`config.mk`:
```
export PLATFORM = asap7
export DESIGN_NAME = idt_cfg_ctrl_flat
export DESIGN_NICKNAME = d
export VERILOG_FILES = /design/src/rtl/idt_cfg_if.sv /design/src/rtl/idt_cfg_ctrl.sv /design/src/flat_wrapper.sv
export SDC_FILE = /design/constraint.sdc
export NUM_CORES = 1
export LEC_CHECK = 0
export ABC_AREA = 1
export BUFFER_PORTS_ARGS = -buffer_cell BUFx2_ASAP7_75t_R
export CORE_UTILIZATION = 40
export CORNER = TC
export DETAILED_ROUTE_END_ITERATION = 8
export PLACE_DENSITY = 0.59
export SYNTH_ARGS = -nofsm -noshare
export SYNTH_HDL_FRONTEND = slang
export SYNTH_SLANG_ARGS = --single-unit
```
`constraint.sdc`:
```
# times in ps, capacitances in fF
create_clock -name osc_clk -period 415 [get_ports osc_clk]
set_clock_uncertainty 5 [all_clocks]
set_input_delay 41.5 -clock osc_clk [delete_from_list [all_inputs] [get_ports osc_clk]]
set_output_delay 41.5 -clock osc_clk [all_outputs]
set_load 0.5 [all_outputs]
```
`src/rtl/idt_cfg_if.sv`:
```
// Request/ack bundle between the SoC and the IDT synthesizer programming controller.
interface idt_cfg_if;
  localparam int unsigned CFG_W = 24;

  logic             cfg_req;
  logic [CFG_W-1:0] cfg_word;
  logic             cfg_ack;
  logic             cfg_busy;
  logic             cfg_done;
  logic             clk_valid;

  modport master (
    output cfg_req, cfg_word,
    input  cfg_ack, cfg_busy, cfg_done, clk_valid
  );

  modport slave (
    input  cfg_req, cfg_word,
    output cfg_ack, cfg_busy, cfg_done, clk_valid
  );
endinterface

```
`src/rtl/idt_cfg_ctrl.sv`:
```
// Serial programming sequencer for the IDT clock synthesizer driving idt_clk1.
// Shifts a 24-bit word MSB first, pulses the load strobe, then waits for relock
// before raising clk_valid. All outputs are registered from next-state decode.
module idt_cfg_ctrl #(
  parameter int unsigned SCLK_DIV      = 2,
  parameter int unsigned STROBE_CYCLES = 4,
  parameter int unsigned SETTLE_CYCLES = 65536,
  parameter bit          AUTO_CFG      = 1'b1,
  parameter logic [23:0] DEFAULT_CFG   = 24'h000000
) (
  input  logic   osc_clk,
  input  logic   osc_reset_,
  idt_cfg_if.slave bus,
  output logic   idt_sclk,
  output logic   idt_data,
  output logic   idt_strobe
);

  localparam int unsigned WORD_W = 24;
  localparam int unsigned DIV_W  = (SCLK_DIV > 1) ? $clog2(SCLK_DIV) : 1;
  localparam int unsigned IDX_W  = $clog2(WORD_W);
  localparam int unsigned STR_W  = (STROBE_CYCLES > 1) ? $clog2(STROBE_CYCLES) : 1;
  localparam int unsigned SET_W  = (SETTLE_CYCLES > 1) ? $clog2(SETTLE_CYCLES) : 1;
  localparam int unsigned TMR_W  = (STR_W > SET_W) ? STR_W : SET_W;

  localparam logic [DIV_W-1:0] DIV_LAST = DIV_W'(SCLK_DIV - 1);
  localparam logic [TMR_W-1:0] STR_LAST = TMR_W'(STROBE_CYCLES - 1);
  localparam logic [TMR_W-1:0] SET_LAST = TMR_W'(SETTLE_CYCLES - 1);

  typedef enum logic [2:0] {
    IDLE, SHIFT_LO, SHIFT_HI, STROBE_GAP, STROBE, SETTLE
  } state_t;

  state_t              state, state_n;
  logic [WORD_W-1:0]   word, word_n;
  logic [IDX_W-1:0]    idx, idx_n;
  logic [DIV_W-1:0]    div_cnt, div_n;
  logic [TMR_W-1:0]    tmr, tmr_n;
  logic                auto_pending, auto_n;
  logic                start_c;

  logic ack_q, busy_q, done_q, valid_q;
  logic ack_n, busy_n, done_n, valid_n;
  logic sclk_n, data_n, strobe_n;

  assign bus.cfg_ack   = ack_q;
  assign bus.cfg_busy  = busy_q;
  assign bus.cfg_done  = done_q;
  assign bus.clk_valid = valid_q;

  // State, counters and registered outputs.
  always_ff @(posedge osc_clk or negedge osc_reset_) begin
    if (!osc_reset_) begin
      state        <= IDLE;
      word         <= '0;
      idx          <= '0;
      div_cnt      <= '0;
      tmr          <= '0;
      auto_pending <= AUTO_CFG;
      ack_q        <= 1'b0;
      busy_q       <= 1'b0;
      done_q       <= 1'b0;
      valid_q      <= 1'b0;
      idt_sclk     <= 1'b0;
      idt_data     <= 1'b0;
      idt_strobe   <= 1'b0;
    end else begin
      state        <= state_n;
      word         <= word_n;
      idx          <= idx_n;
      div_cnt      <= div_n;
      tmr          <= tmr_n;
      auto_pending <= auto_n;
      ack_q        <= ack_n;
      busy_q       <= busy_n;
      done_q       <= done_n;
      valid_q      <= valid_n;
      idt_sclk     <= sclk_n;
      idt_data     <= data_n;
      idt_strobe   <= strobe_n;
    end
  end

  // Next-state sequencing; outputs decoded from the next state so they register in phase.
  always_comb begin
    state_n = state;
    word_n  = word;
    idx_n   = idx;
    div_n   = div_cnt;
    tmr_n   = tmr;
    auto_n  = auto_pending;
    ack_n   = 1'b0;
    valid_n = valid_q;
    start_c = 1'b0;

    case (state)
      IDLE: begin
        if (auto_pending) begin
          word_n  = DEFAULT_CFG;
          auto_n  = 1'b0;
          start_c = 1'b1;
        end else if (bus.cfg_req) begin
          word_n  = bus.cfg_word;
          ack_n   = 1'b1;
          start_c = 1'b1;
        end
        if (start_c) begin
          state_n = SHIFT_LO;
          idx_n   = IDX_W'(WORD_W - 1);
          div_n   = '0;
          valid_n = 1'b0;
        end
      end
      SHIFT_LO: begin
        if (div_cnt == DIV_LAST) begin
          div_n   = '0;
          state_n = SHIFT_HI;
        end else begin
          div_n = div_cnt + DIV_W'(1);
        end
      end
      SHIFT_HI: begin
        if (div_cnt == DIV_LAST) begin
          div_n = '0;
          if (idx == '0) begin
            state_n = STROBE_GAP;
          end else begin
            idx_n   = idx - IDX_W'(1);
            state_n = SHIFT_LO;
          end
        end else begin
          div_n = div_cnt + DIV_W'(1);
        end
      end
      STROBE_GAP: begin
        if (div_cnt == DIV_LAST) begin
          div_n   = '0;
          tmr_n   = '0;
          state_n = STROBE;
        end else begin
          div_n = div_cnt + DIV_W'(1);
        end
      end
      STROBE: begin
        if (tmr == STR_LAST) begin
          tmr_n   = '0;
          state_n = SETTLE;
        end else begin
          tmr_n = tmr + TMR_W'(1);
        end
      end
      SETTLE: begin
        if (tmr == SET_LAST) begin
          tmr_n   = '0;
          valid_n = 1'b1;
          state_n = IDLE;
        end else if (tmr != '1) begin
          tmr_n = tmr + TMR_W'(1);
        end
      end
      default: state_n = IDLE;
    endcase

    sclk_n   = (state_n == SHIFT_HI);
    data_n   = ((state_n == SHIFT_LO) || (state_n == SHIFT_HI)) ? word_n[idx_n] : 1'b0;
    strobe_n = (state_n == STROBE);
    busy_n   = (state_n != IDLE);
    done_n   = (state_n == SETTLE) && (tmr_n == SET_LAST);
  end

endmodule
```
`src/flat_wrapper.sv`:
```
// flat-port wrapper written by rule: the top's interface ports become plain ports
module idt_cfg_ctrl_flat 
#(
  parameter int unsigned SCLK_DIV      = 2,
  parameter int unsigned STROBE_CYCLES = 4,
  parameter int unsigned SETTLE_CYCLES = 65536,
  parameter bit          AUTO_CFG      = 1'b1,
  parameter logic [23:0] DEFAULT_CFG   = 24'h000000
)
  (osc_clk, osc_reset_, idt_sclk, idt_data, idt_strobe, bus_cfg_req, bus_cfg_word, bus_cfg_ack, bus_cfg_busy, bus_cfg_done, bus_clk_valid);
  idt_cfg_if bus_i ();
  input  logic osc_clk;
  input  logic osc_reset_;
  output logic idt_sclk;
  output logic idt_data;
  output logic idt_strobe;
  input wire logic [$bits(bus_i.cfg_req)-1:0] bus_cfg_req;
  input wire logic [$bits(bus_i.cfg_word)-1:0] bus_cfg_word;
  output wire logic [$bits(bus_i.cfg_ack)-1:0] bus_cfg_ack;
  output wire logic [$bits(bus_i.cfg_busy)-1:0] bus_cfg_busy;
  output wire logic [$bits(bus_i.cfg_done)-1:0] bus_cfg_done;
  output wire logic [$bits(bus_i.clk_valid)-1:0] bus_clk_valid;
  assign bus_i.cfg_req = bus_cfg_req;
  assign bus_i.cfg_word = bus_cfg_word;
  assign bus_cfg_ack = bus_i.cfg_ack;
  assign bus_cfg_busy = bus_i.cfg_busy;
  assign bus_cfg_done = bus_i.cfg_done;
  assign bus_clk_valid = bus_i.clk_valid;
  idt_cfg_ctrl #(.SCLK_DIV(SCLK_DIV), .STROBE_CYCLES(STROBE_CYCLES), .SETTLE_CYCLES(SETTLE_CYCLES), .AUTO_CFG(AUTO_CFG), .DEFAULT_CFG(DEFAULT_CFG)) u_core (.osc_clk(osc_clk), .osc_reset_(osc_reset_), .bus(bus_i), .idt_sclk(idt_sclk), .idt_data(idt_data), .idt_strobe(idt_strobe));
endmodule
```
==> metrics, run 1 <==
share of cells above drive strength 1=approximately 22%; Worst-Margin Slew=approximately 110 ps; Compound-Gate Fraction of Synth Area=25.41%; area of the core=136.0 sq um; PwrDens=3817 nW/um^2; total track usage=between 7 and 8%; Inserted Clock Buffers=9; clk root buf=BUFx4; Die ar.=189.5 sq um; Multi-input gate area=~28 sq um; clock sinks=57; setup bufs post-CTS=0; VDD IR max=approximately 2 mV; top cells by area, synth=DFFASRHQNx1 39%, OAI21x1 11%, NAND2x1 7.7%, INVx1 7.4%, NOR2x1 5.4%; simple-gate share of the synthesized area=a little under a quarter; sequential element share of the synthesized area=approximately 39%; mapped cell area=~55 sq um; # DRC=0; post-cts resize count=0; initial core utilization=~41%; TritonCTS clock tree=built; crit-path max FO=13; via count=3947; min-delay worst type=input port to async pin; H-tree depth=3; final hold slack=roughly 0.92 ps; via/cell ratio=approximately 6; WS Path Type=flip-flop to flip-flop; WL per Instance=~1.6 um; non-filler cells, final=640; Hold Vio Cnt, Final=0; adder-cell area share of the yosys netlist=0%; DP Cell Count=600; Yosys top cell area share=39.02%; IO buf count=33; largest net degree at the start of global routing=24; Vert. Die Dim=13.77 um; Startpoint Class=flip-flop; XOR/XNOR share of the synthesized area=approximately 1.2%; commonest non-fill, non-tap cells in the layout=94 x INVx1, 57 x BUFx2, 57 x DFFASRHQNx1, 57 x TIEHIx1, 52 x OAI21x1; 1st-iter DRT viols=33; critical path capture point type=flip-flop; Worst Path Required=between 400 and 500 ps; Placement Cell Area=~62 sq um; drt pass-1 iters=3; Distinct cells, synth=32; fillers=740; Critical Path AT=429 ps; Diodes inserted=0; Pleak=51.03 nW; GRT M3 Usage=between 10% and 20%; Setup Viol. Count Final=0; final setup TNS=0 ps; largest family of logic cells by synthesized area=compound AO/OA/AOI/OAI gates; Final min period=slightly below 400 ps; first-pass GRT wire length=1.780 mm; std cell rows=43; RSZ-0062 raised after global routing=false; cell taking the most area after synthesis=DFFASRHQNx1; Final Power=0.2511 mW; io pins=34; Layout area overhead=18.83%; clk buf depth=2; max_slew headroom=64.63%; GRT overflow=0; fin crit share=between 90% and 100%; routing usage on M4=under 10%; Max Cap Viol=0; Post-DP HPWL=around 820 um; final wirelength=1.051 mm; clock transition at the registers of the reported paths=approximately 21 ps; Clock Latency Late Sink=62 ps; outcome=complete, no violations; Avg Cell Area, Syn=0.1297 sq um; FF+latch area=~22 sq um; grt M2 use=around 17%; Total Nets Final=roughly 580; final instance area=about 66 sq um; Top Usage Layer GRT=M2; Final Max Slew Viols=0; post-route ant nets=0; post-synthesis register bit count=between 50 and 60; max frequency=roughly 2.6 GHz; die width=13.77 um; GPL Wtd Cong=between 0.5 and 0.6; number of global-route vias before repair=roughly 3800; YS warnings=1; cell count after synthesis=427; commonest non-fill, non-tap cell in the layout=INVx1
==> worst max-delay path: stages (launching register included) <==
cell and delay (ps):
DFFASRHQNx1 69, BUFx3 34, NAND3x2 26, OAI21x1 64, NOR2x2 60, INVx2 33, NAND2x1 13, AO21x1 24
AOI21x1 14, OAI21x1 13, AOI21x1 12
==> area by class of cell <==
class / count / share of cell area (%)
inverter: 98 / 6.647
multi-input combinational: 257 / 42.32
clock buffer: 12 / 2.238
clock inverter: 4 / 0.4432
tie: 57 / 3.789
tap: 86 / 3.811
sequential: 57 / 32.84
timing repair buffer: 69 / 7.910
==> through the flow <==
stage          util, %  setup slack (ps)
2_1_floorplan        -             72.48
3_3_place_gp     45.78             32.13
3_5_place_dp     45.78             22.79
4_1_cts          48.37             23.99
5_1_grt          48.37             4.182
6_report         48.37             24.09
==> cells in the mapped netlist <==
cell type / n
OA21x2: 3
AND5x1: 1
BUFx3: 2
BUFx2: 7
TIEHIx1: 1
OR3x1: 3
NAND2x2: 3
NOR2x1: 34
NOR3x1: 4
OA22x2: 2
AOI21x1: 25
BUFx4f: 1
DFFASRHQNx1: 57
BUFx12f: 1
OR4x1: 2
OA211x2: 1
INVx2: 3
NOR2x2: 7
AND3x1: 11
INVx1: 94
AO32x1: 3
OAI22x1: 7
INVx4: 1
BUFx6f: 3
XOR2x2: 4
NAND3x2: 1
OAI21x1: 52
AND2x2: 13
AOI22x1: 11
AO21x1: 16
NAND2x1: 49
NAND3x1: 5
==> routing by layer <==
layer | share of wire, % | wire length (um)
M7 | 0 | 0
M6 | 0 | 0
M5 | 3.2 | 34
M4 | 6.3 | 66
M3 | 49 | 510
M2 | 42 | 440
==> path summary, 6_finish.rpt <==
kind                                         to  cells past startpoint              from  slack (ps)
worst max register to register  u_core.idt_data                     10   u_core.state[2]          24
worst max-delay path            u_core.idt_data                     10   u_core.state[2]          24
worst min-delay path            u_core.word[19]                      2        osc_reset_         0.9
worst min register to register   u_core.word[2]                      1    u_core.word[2]          50
max in group asynchronous        u_core.tmr[10]                      3        osc_reset_         308
min in group osc_clk            u_core.word[17]                      4  bus_cfg_word[17]           6
==> power breakdown <==
group / internal (mW) / leakage (nW) / total [mW] / switching (mW)
logic: 0.00786 / 40.2 / 0.0207 / 0.0128
registers: 0.0971 / 8.63 / 0.0974 / 0.000324
clock network: 0.0687 / 2.17 / 0.133 / 0.0643
total: 0.174 / 51.0 / 0.251 / 0.0775
==> kinds of logic (layout without fill, tap and decap cells) <==
family | after synthesis | after routing
buf+inv | 112 | 183
simple gates | 133 | 133
other cells | 1 | 57
compound gates | 120 | 120
flops | 57 | 57
xor+xnor | 4 | 4
==> registers in the layout, summed over array words and instances (netlist names) <==
signal,cells
u_core.auto_pending,1
u_core.bus.cfg_ack,1
u_core.bus.cfg_busy,1
u_core.bus.cfg_done,1
u_core.bus.clk_valid,1
u_core.div_cnt,1
u_core.idt_data,1
u_core.idt_sclk,1
u_core.idt_strobe,1
u_core.idx,5
u_core.state,3
u_core.tmr,16
u_core.word,24
==> timing repair <==
action	in CTS	in global routing
hold buffers	24	0
endpoints found under the setup margin	0	0
endpoints found under the hold margin	43	0
Note: power is estimated with default switching activity, not from simulation.
==> inputs of run 2 (changes only) <==
Settings changed: PLACE_DENSITY 0.59 to unset, PLACE_DENSITY_LB_ADDON set to 0.08.
==> metrics, run 2 (synthesis results as in run 1) <==
via/cell ratio=5.978 (was 6.167); RSZ-0062 raised after global routing=false (unchanged); Final Power=0.2701 mW (was 0.2511 mW); Max Cap Viol=0 (unchanged); 1st-iter DRT viols=100 (was 33); Worst Reg-to-Reg Cells=11 (was 10); FF-to-FF End=u_core.idt_data (unchanged); Post-DP HPWL=822.5 um (was 818.2 um); post-route ant nets=0 (unchanged); WL per Instance=1.654 um (was 1.642 um); clock sinks=57 (unchanged); commonest non-fill, non-tap cells in the layout=94 x INVx1, 57 x BUFx2, 57 x DFFASRHQNx1, 57 x TIEHIx1, 52 x OAI21x1 (unchanged); clk buf depth=2 (unchanged); via count=3820 (was 3947); VDD IR max=1.614 mV (was 2.016 mV); crit-path max FO=13 (unchanged); Layout area overhead=19.35% (was 18.83%); Critical R2R Launch=u_core.state[2] (unchanged); PwrDens=4087 nW/um^2 (was 3817 nW/um^2); total track usage=7.361% (was 7.237%); GRT overflow=0 (unchanged); Setup Viol. Count Final=0 (unchanged); die width=13.77 um (unchanged); commonest non-fill, non-tap cell in the layout=INVx1 (unchanged); Hold Path End=u_core.word[17]; io pins=34 (unchanged); max FFs per register=24 (unchanged); Critical Path AT=430 ps (was 429 ps); number of global-route vias before repair=3710 (was 3757); first-pass GRT wire length=1.794 mm (was 1.780 mm); largest net degree at the start of global routing=30 (was 24); Inserted Clock Buffers=9 (unchanged); area of the core=136.0 sq um (unchanged); IO buf count=33 (unchanged); Multi-input gate area=27.85 sq um (unchanged); fillers=753 (was 740); hold path cells=4; drt pass-1 iters=3 (unchanged); # DRC=0 (unchanged); critical path capture point type=flip-flop (unchanged); final wirelength=1.057 mm (was 1.051 mm); outcome=complete, no violations (unchanged); Clock Latency Late Sink=62 ps (about the same); Diodes inserted=0 (unchanged); WS Path Type=flip-flop to flip-flop (unchanged); Final Max Slew Viols=0 (unchanged); biggest regs=u_core.word x24, u_core.tmr x16, u_core.idx x5 (unchanged); GPL Wtd Cong=0.5548 (was 0.5469); min-delay worst type=input port to flip-flop (was input port to async pin); max frequency=2.555 GHz (was 2.558 GHz); r2r setup slk=24 ps (about the same); Setup crit start=u_core.state[2] (unchanged); final setup margin=23.58 ps (was 24.09 ps); Worst Path Required=453 ps (about the same); TritonCTS clock tree=built (unchanged); Total Nets Final=576 (unchanged); dpl ws=20.96 ps (was 22.79 ps); Startpoint Class=flip-flop (unchanged); std cell rows=43 (unchanged); H-tree depth=3 (unchanged); hold wc startpoint=bus_cfg_word[17]; initial core utilization=40.70% (unchanged); setup bufs post-CTS=0 (unchanged); share of cells above drive strength 1=22.06% (was 22.20%); fin crit share=94.32% (was 94.19%); FF+latch area=21.61 sq um (unchanged); max_slew headroom=55.48% (was 64.63%); Die ar.=189.5 sq um (unchanged); Pleak=51.68 nW (was 51.03 nW); clk root buf=BUFx4 (unchanged); Hold Vio Cnt, Final=0 (unchanged); final setup TNS=0 ps (unchanged); Worst-Margin Slew=142.5 ps (was 113.2 ps); Vert. Die Dim=13.77 um (unchanged); Top reg by flops=u_core.word (unchanged); clock transition at the registers of the reported paths=20 ps (was 21 ps); Final min period=391.4 ps (was 390.9 ps)
run 2: cell count changes in the layout (fill, tap and decap cells not counted):
cell / before / now
BUFx10: 1 / 3
INVx3: 4 / 0
BUFx8: 2 / 3
run 2: metal layers:
| metal | part of all wire [%] | wire length (um) | up-vias | track usage (%) |
|---|---|---|---|---|
| M1 | - | - | 1534 | - |
| M2 | 45 | 476 | 2129 | 18.13 |
| M3 | 46 | 488 | 123 | 13.38 |
| M4 | 5.1 | 54 | 34 | 1.678 |
| M5 | 3.6 | 38 | 0 | 3.156 |
| M6 | 0 | 0 | 0 | 0 |
| M7 | 0 | 0 | - | 0 |
run 2: final cells by class:
| type | instances | share of cell area, % |
|---|---|---|
| inverters | 98 | 6.618 |
| multi-input cells | 257 | 42.14 |
| tie cells | 57 | 3.772 |
| repair buffers | 69 | 7.876 |
| well taps | 86 | 3.794 |
| clock buffers | 15 | 3.111 |
| flip-flops and latches | 57 | 32.69 |
run 2: worst max path at each step:
stage                     slack, ps         endpoint  cells after the start
after floorplan                  72  u_core.idt_data                     13
after global placement           28  u_core.idt_data                     11
after detailed placement         21  u_core.idt_data                     11
after CTS                        23  u_core.idt_data                     11
after global routing              2  u_core.idt_data                     11
final                            24  u_core.idt_data                     11
run 2: report_power, final:
group | internal (mW) | leakage [nW] | switching (mW)
Combinational | 0.00768 | 40.3 | 0.0127
Sequential | 0.0972 | 8.63 | 0.000329
Clock | 0.0928 | 2.71 | 0.0594
Total | 0.198 | 51.7 | 0.0724
run 2: repair_timing:
action,in CTS,in global routing
hold endpoints to repair,39,0
hold buffers,24,0
gates resized for setup,0,0
run 2: stage by stage:
step                hold slack [ps]  util (%)  instance area [sq um]  instances
floorplan                     9.832         -                  57.82        483
global route                  2.738     48.58                  66.09        639
finish                        5.884     48.58                  66.09        639
global placement              50.29     45.78                  62.29        600
CTS                           3.312     48.58                  66.09        639
detailed placement            50.51     45.78                  62.29        600
run 2: critical path: stages, from the launching register on:
cell	delay, ps
DFFASRHQNx1	90
NAND2x2	43
NOR2x2	31
NAND2x2	21
NOR2x2	30
NOR2x2	47
INVx2	29
NOR2x1	19
OAI21x1	12
AOI21x1	16
OAI21x1	12
AOI21x1	12
==> inputs of run 3 (changes only) <==
Settings changed: RECOVER_POWER set to 25.
==> metrics, run 3 (synthesis results as in run 1) <==
Clk pwr share=56.3% (about the same); number of global-route vias before repair=3710 (unchanged); Setup Viol. Count Final=0 (unchanged); Gate power share=7.5% (about the same); critical path capture point type=flip-flop (unchanged); post-route ant nets=0 (unchanged); IO buf count=33 (unchanged); Layout area overhead=19.33% (was 19.35%); max frequency=2.555 GHz (about the same); non-filler cells, final=639 (unchanged); Top reg by flops=u_core.word (unchanged); Startpoint Class=flip-flop (unchanged); Inserted Clock Buffers=9 (unchanged); H-tree depth=3 (unchanged); commonest non-fill, non-tap cell in the layout=INVx1 (unchanged); clk root buf=BUFx4 (unchanged); switching part of the total=26.78% (was 26.79%); Vert. Die Dim=13.77 um (unchanged); 1st-iter DRT viols=100 (unchanged); Total Nets Final=576 (unchanged); CP max stage cell=DFFASRHQNx1 (unchanged); commonest non-fill, non-tap cells in the layout=94 x INVx1, 58 x BUFx2, 57 x DFFASRHQNx1, 57 x TIEHIx1, 52 x OAI21x1 (was 94 x INVx1, 57 x BUFx2, 57 x DFFASRHQNx1, 57 x TIEHIx1, 52 x OAI21x1); final hold slack=5.936 ps (was 5.884 ps); outcome=complete, no violations (unchanged); area of the core=136.0 sq um (unchanged); Placement Cell Area=62.29 sq um (unchanged); die width=13.77 um (unchanged); fillers=754 (was 753); # DRC=0 (unchanged); clock transition at the registers of the reported paths=20 ps (about the same); initial core utilization=40.70% (unchanged); final setup TNS=0 ps (unchanged); largest net degree at the start of global routing=30 (unchanged); CP peak stage delay=90 ps (about the same); Post-DP HPWL=822.5 um (unchanged); DP Cell Count=600 (unchanged); final instance area=66.08 sq um (was 66.09 sq um); drt pass-1 iters=3 (unchanged); fin crit share=94.31% (was 94.32%); biggest regs=u_core.word x24, u_core.tmr x16, u_core.idx x5 (unchanged); TritonCTS clock tree=built (unchanged); critical path's most frequent cell=NOR2x2 (unchanged); Die ar.=189.5 sq um (unchanged); Psw=0.07231 mW (was 0.07237 mW); Final Max Slew Viols=0 (unchanged); Pleak=51.65 nW (was 51.68 nW); std cell rows=43 (unchanged); PwrDens=4086 nW/um^2 (was 4087 nW/um^2); max FFs per register=24 (unchanged); Core Util, Final=48.57% (was 48.58%); clock sinks=57 (unchanged); via count=3814 (was 3820); WS Path Type=flip-flop to flip-flop (unchanged); Clock Latency Late Sink=62 ps (about the same); Max Cap Viol=0 (unchanged); RSZ-0062 raised after global routing=false (unchanged); Flop pwr share=36.1% (about the same); Critical Path AT=430 ps (about the same); via/cell ratio=5.969 (was 5.978); share of cells above drive strength 1=22.06% (unchanged); max_slew headroom=55.62% (was 55.48%); io pins=34 (unchanged); WL per Instance=1.654 um (unchanged); clk buf depth=2 (unchanged); Worst Path Required=453 ps (about the same); final wirelength=1.057 mm (unchanged); first-pass GRT wire length=1.794 mm (unchanged); cells along the critical path=NAND2x2, NOR2x2, NAND2x2, NOR2x2, NOR2x2, INVx2, NOR2x1, OAI21x1, AOI21x1, OAI21x1, AOI21x1 (unchanged); min-delay worst type=input port to flip-flop (unchanged); Final min period=391.4 ps (about the same); Hold Vio Cnt, Final=0 (unchanged); GPL Wtd Cong=0.5548 (unchanged); VDD IR max=1.614 mV (about the same); crit-path max FO=13 (unchanged); Internal Power=0.1976 mW (was 0.1977 mW); total track usage=7.361% (unchanged); Worst-Margin Slew=142.0 ps (was 142.5 ps); GRT overflow=0 (unchanged); setup bufs post-CTS=0 (unchanged); Diodes inserted=0 (unchanged)
==> run 3: cell types whose count changed in the layout (fill, tap and decap cells not counted) <==
cell   change
BUFx2      +1
BUFx3      -1
==> run 3: layer usage <==
metal,wire (um),share of wire [%],global-route usage [%],up-vias
M7,0,0,0,-
M6,0,0,0,0
M5,39,3.7,3.156,0
M4,53,5.0,1.678,36
M3,487,46,13.38,120
M2,476,45,18.13,2124
M1,-,-,-,1534
==> run 3: worst max-delay path, delay by kind of cell, from the launching register on <==
family	cells	cell delay, ps
buffers and inverters	1	29
and+or+nand+nor	6	191
DFF	1	90
AOI/OAI and AO/OA	4	52
==> run 3: power groups by stage <==
| stage | sequential [mW] | combinational (mW) | clock [mW] |
|---|---|---|---|
| 6_report | 0.0976 | 0.0203 | 0.152 |
| 5_1_grt | 0.0975 | 0.0217 | 0.160 |
| 4_1_cts | 0.0975 | 0.0205 | 0.155 |
| 3_5_place_dp | 0.100 | 0.0167 | 0 |
| 3_3_place_gp | 0.100 | 0.0166 | 0 |
| 2_1_floorplan | 0.100 | 0.00795 | 0 |
==> run 3: area by class of cell <==
| cell class | instances | area, sq um | area share [%] |
|---|---|---|---|
| Timing Repair Buffer | 69 | 5.190 | 7.855 |
| Tie cell | 57 | 2.493 | 3.773 |
| Clock buffer | 15 | 2.056 | 3.111 |
| Inverter | 98 | 4.374 | 6.620 |
| Multi-Input combinational cell | 257 | 27.85 | 42.14 |
| Sequential cell | 57 | 21.61 | 32.70 |
| Tap cell | 86 | 2.508 | 3.795 |
==> run 3: final timing paths <==
kind,start,cells after the start,slack (ps),end
hold / removal,bus_cfg_word[17],4,6,u_core.word[17]
setup reg to reg,u_core.state[2],11,24,u_core.idt_data
hold reg to reg,u_core.word[6],1,50,u_core.word[6]
setup / recovery,u_core.state[2],11,24,u_core.idt_data
max in group asynchronous,osc_reset_,3,276,u_core.word[8]
min in group asynchronous,osc_reset_,2,7,u_core.bus.cfg_done
==> run 3: timing repair <==
action,4_1_cts,5_1_grt
gates resized for setup,0,0
endpoints found under the hold margin,39,0
hold buffers,24,0
==> run 3: stage by stage <==
step / power, mW / setup WS, ps
3_5_place_dp: 0.1171 / 20.96
2_1_floorplan: 0.1083 / 72.48
5_1_grt: 0.2790 / 2.480
6_report: 0.2700 / 23.59
4_1_cts: 0.2734 / 23.15
3_3_place_gp: 0.1170 / 27.89
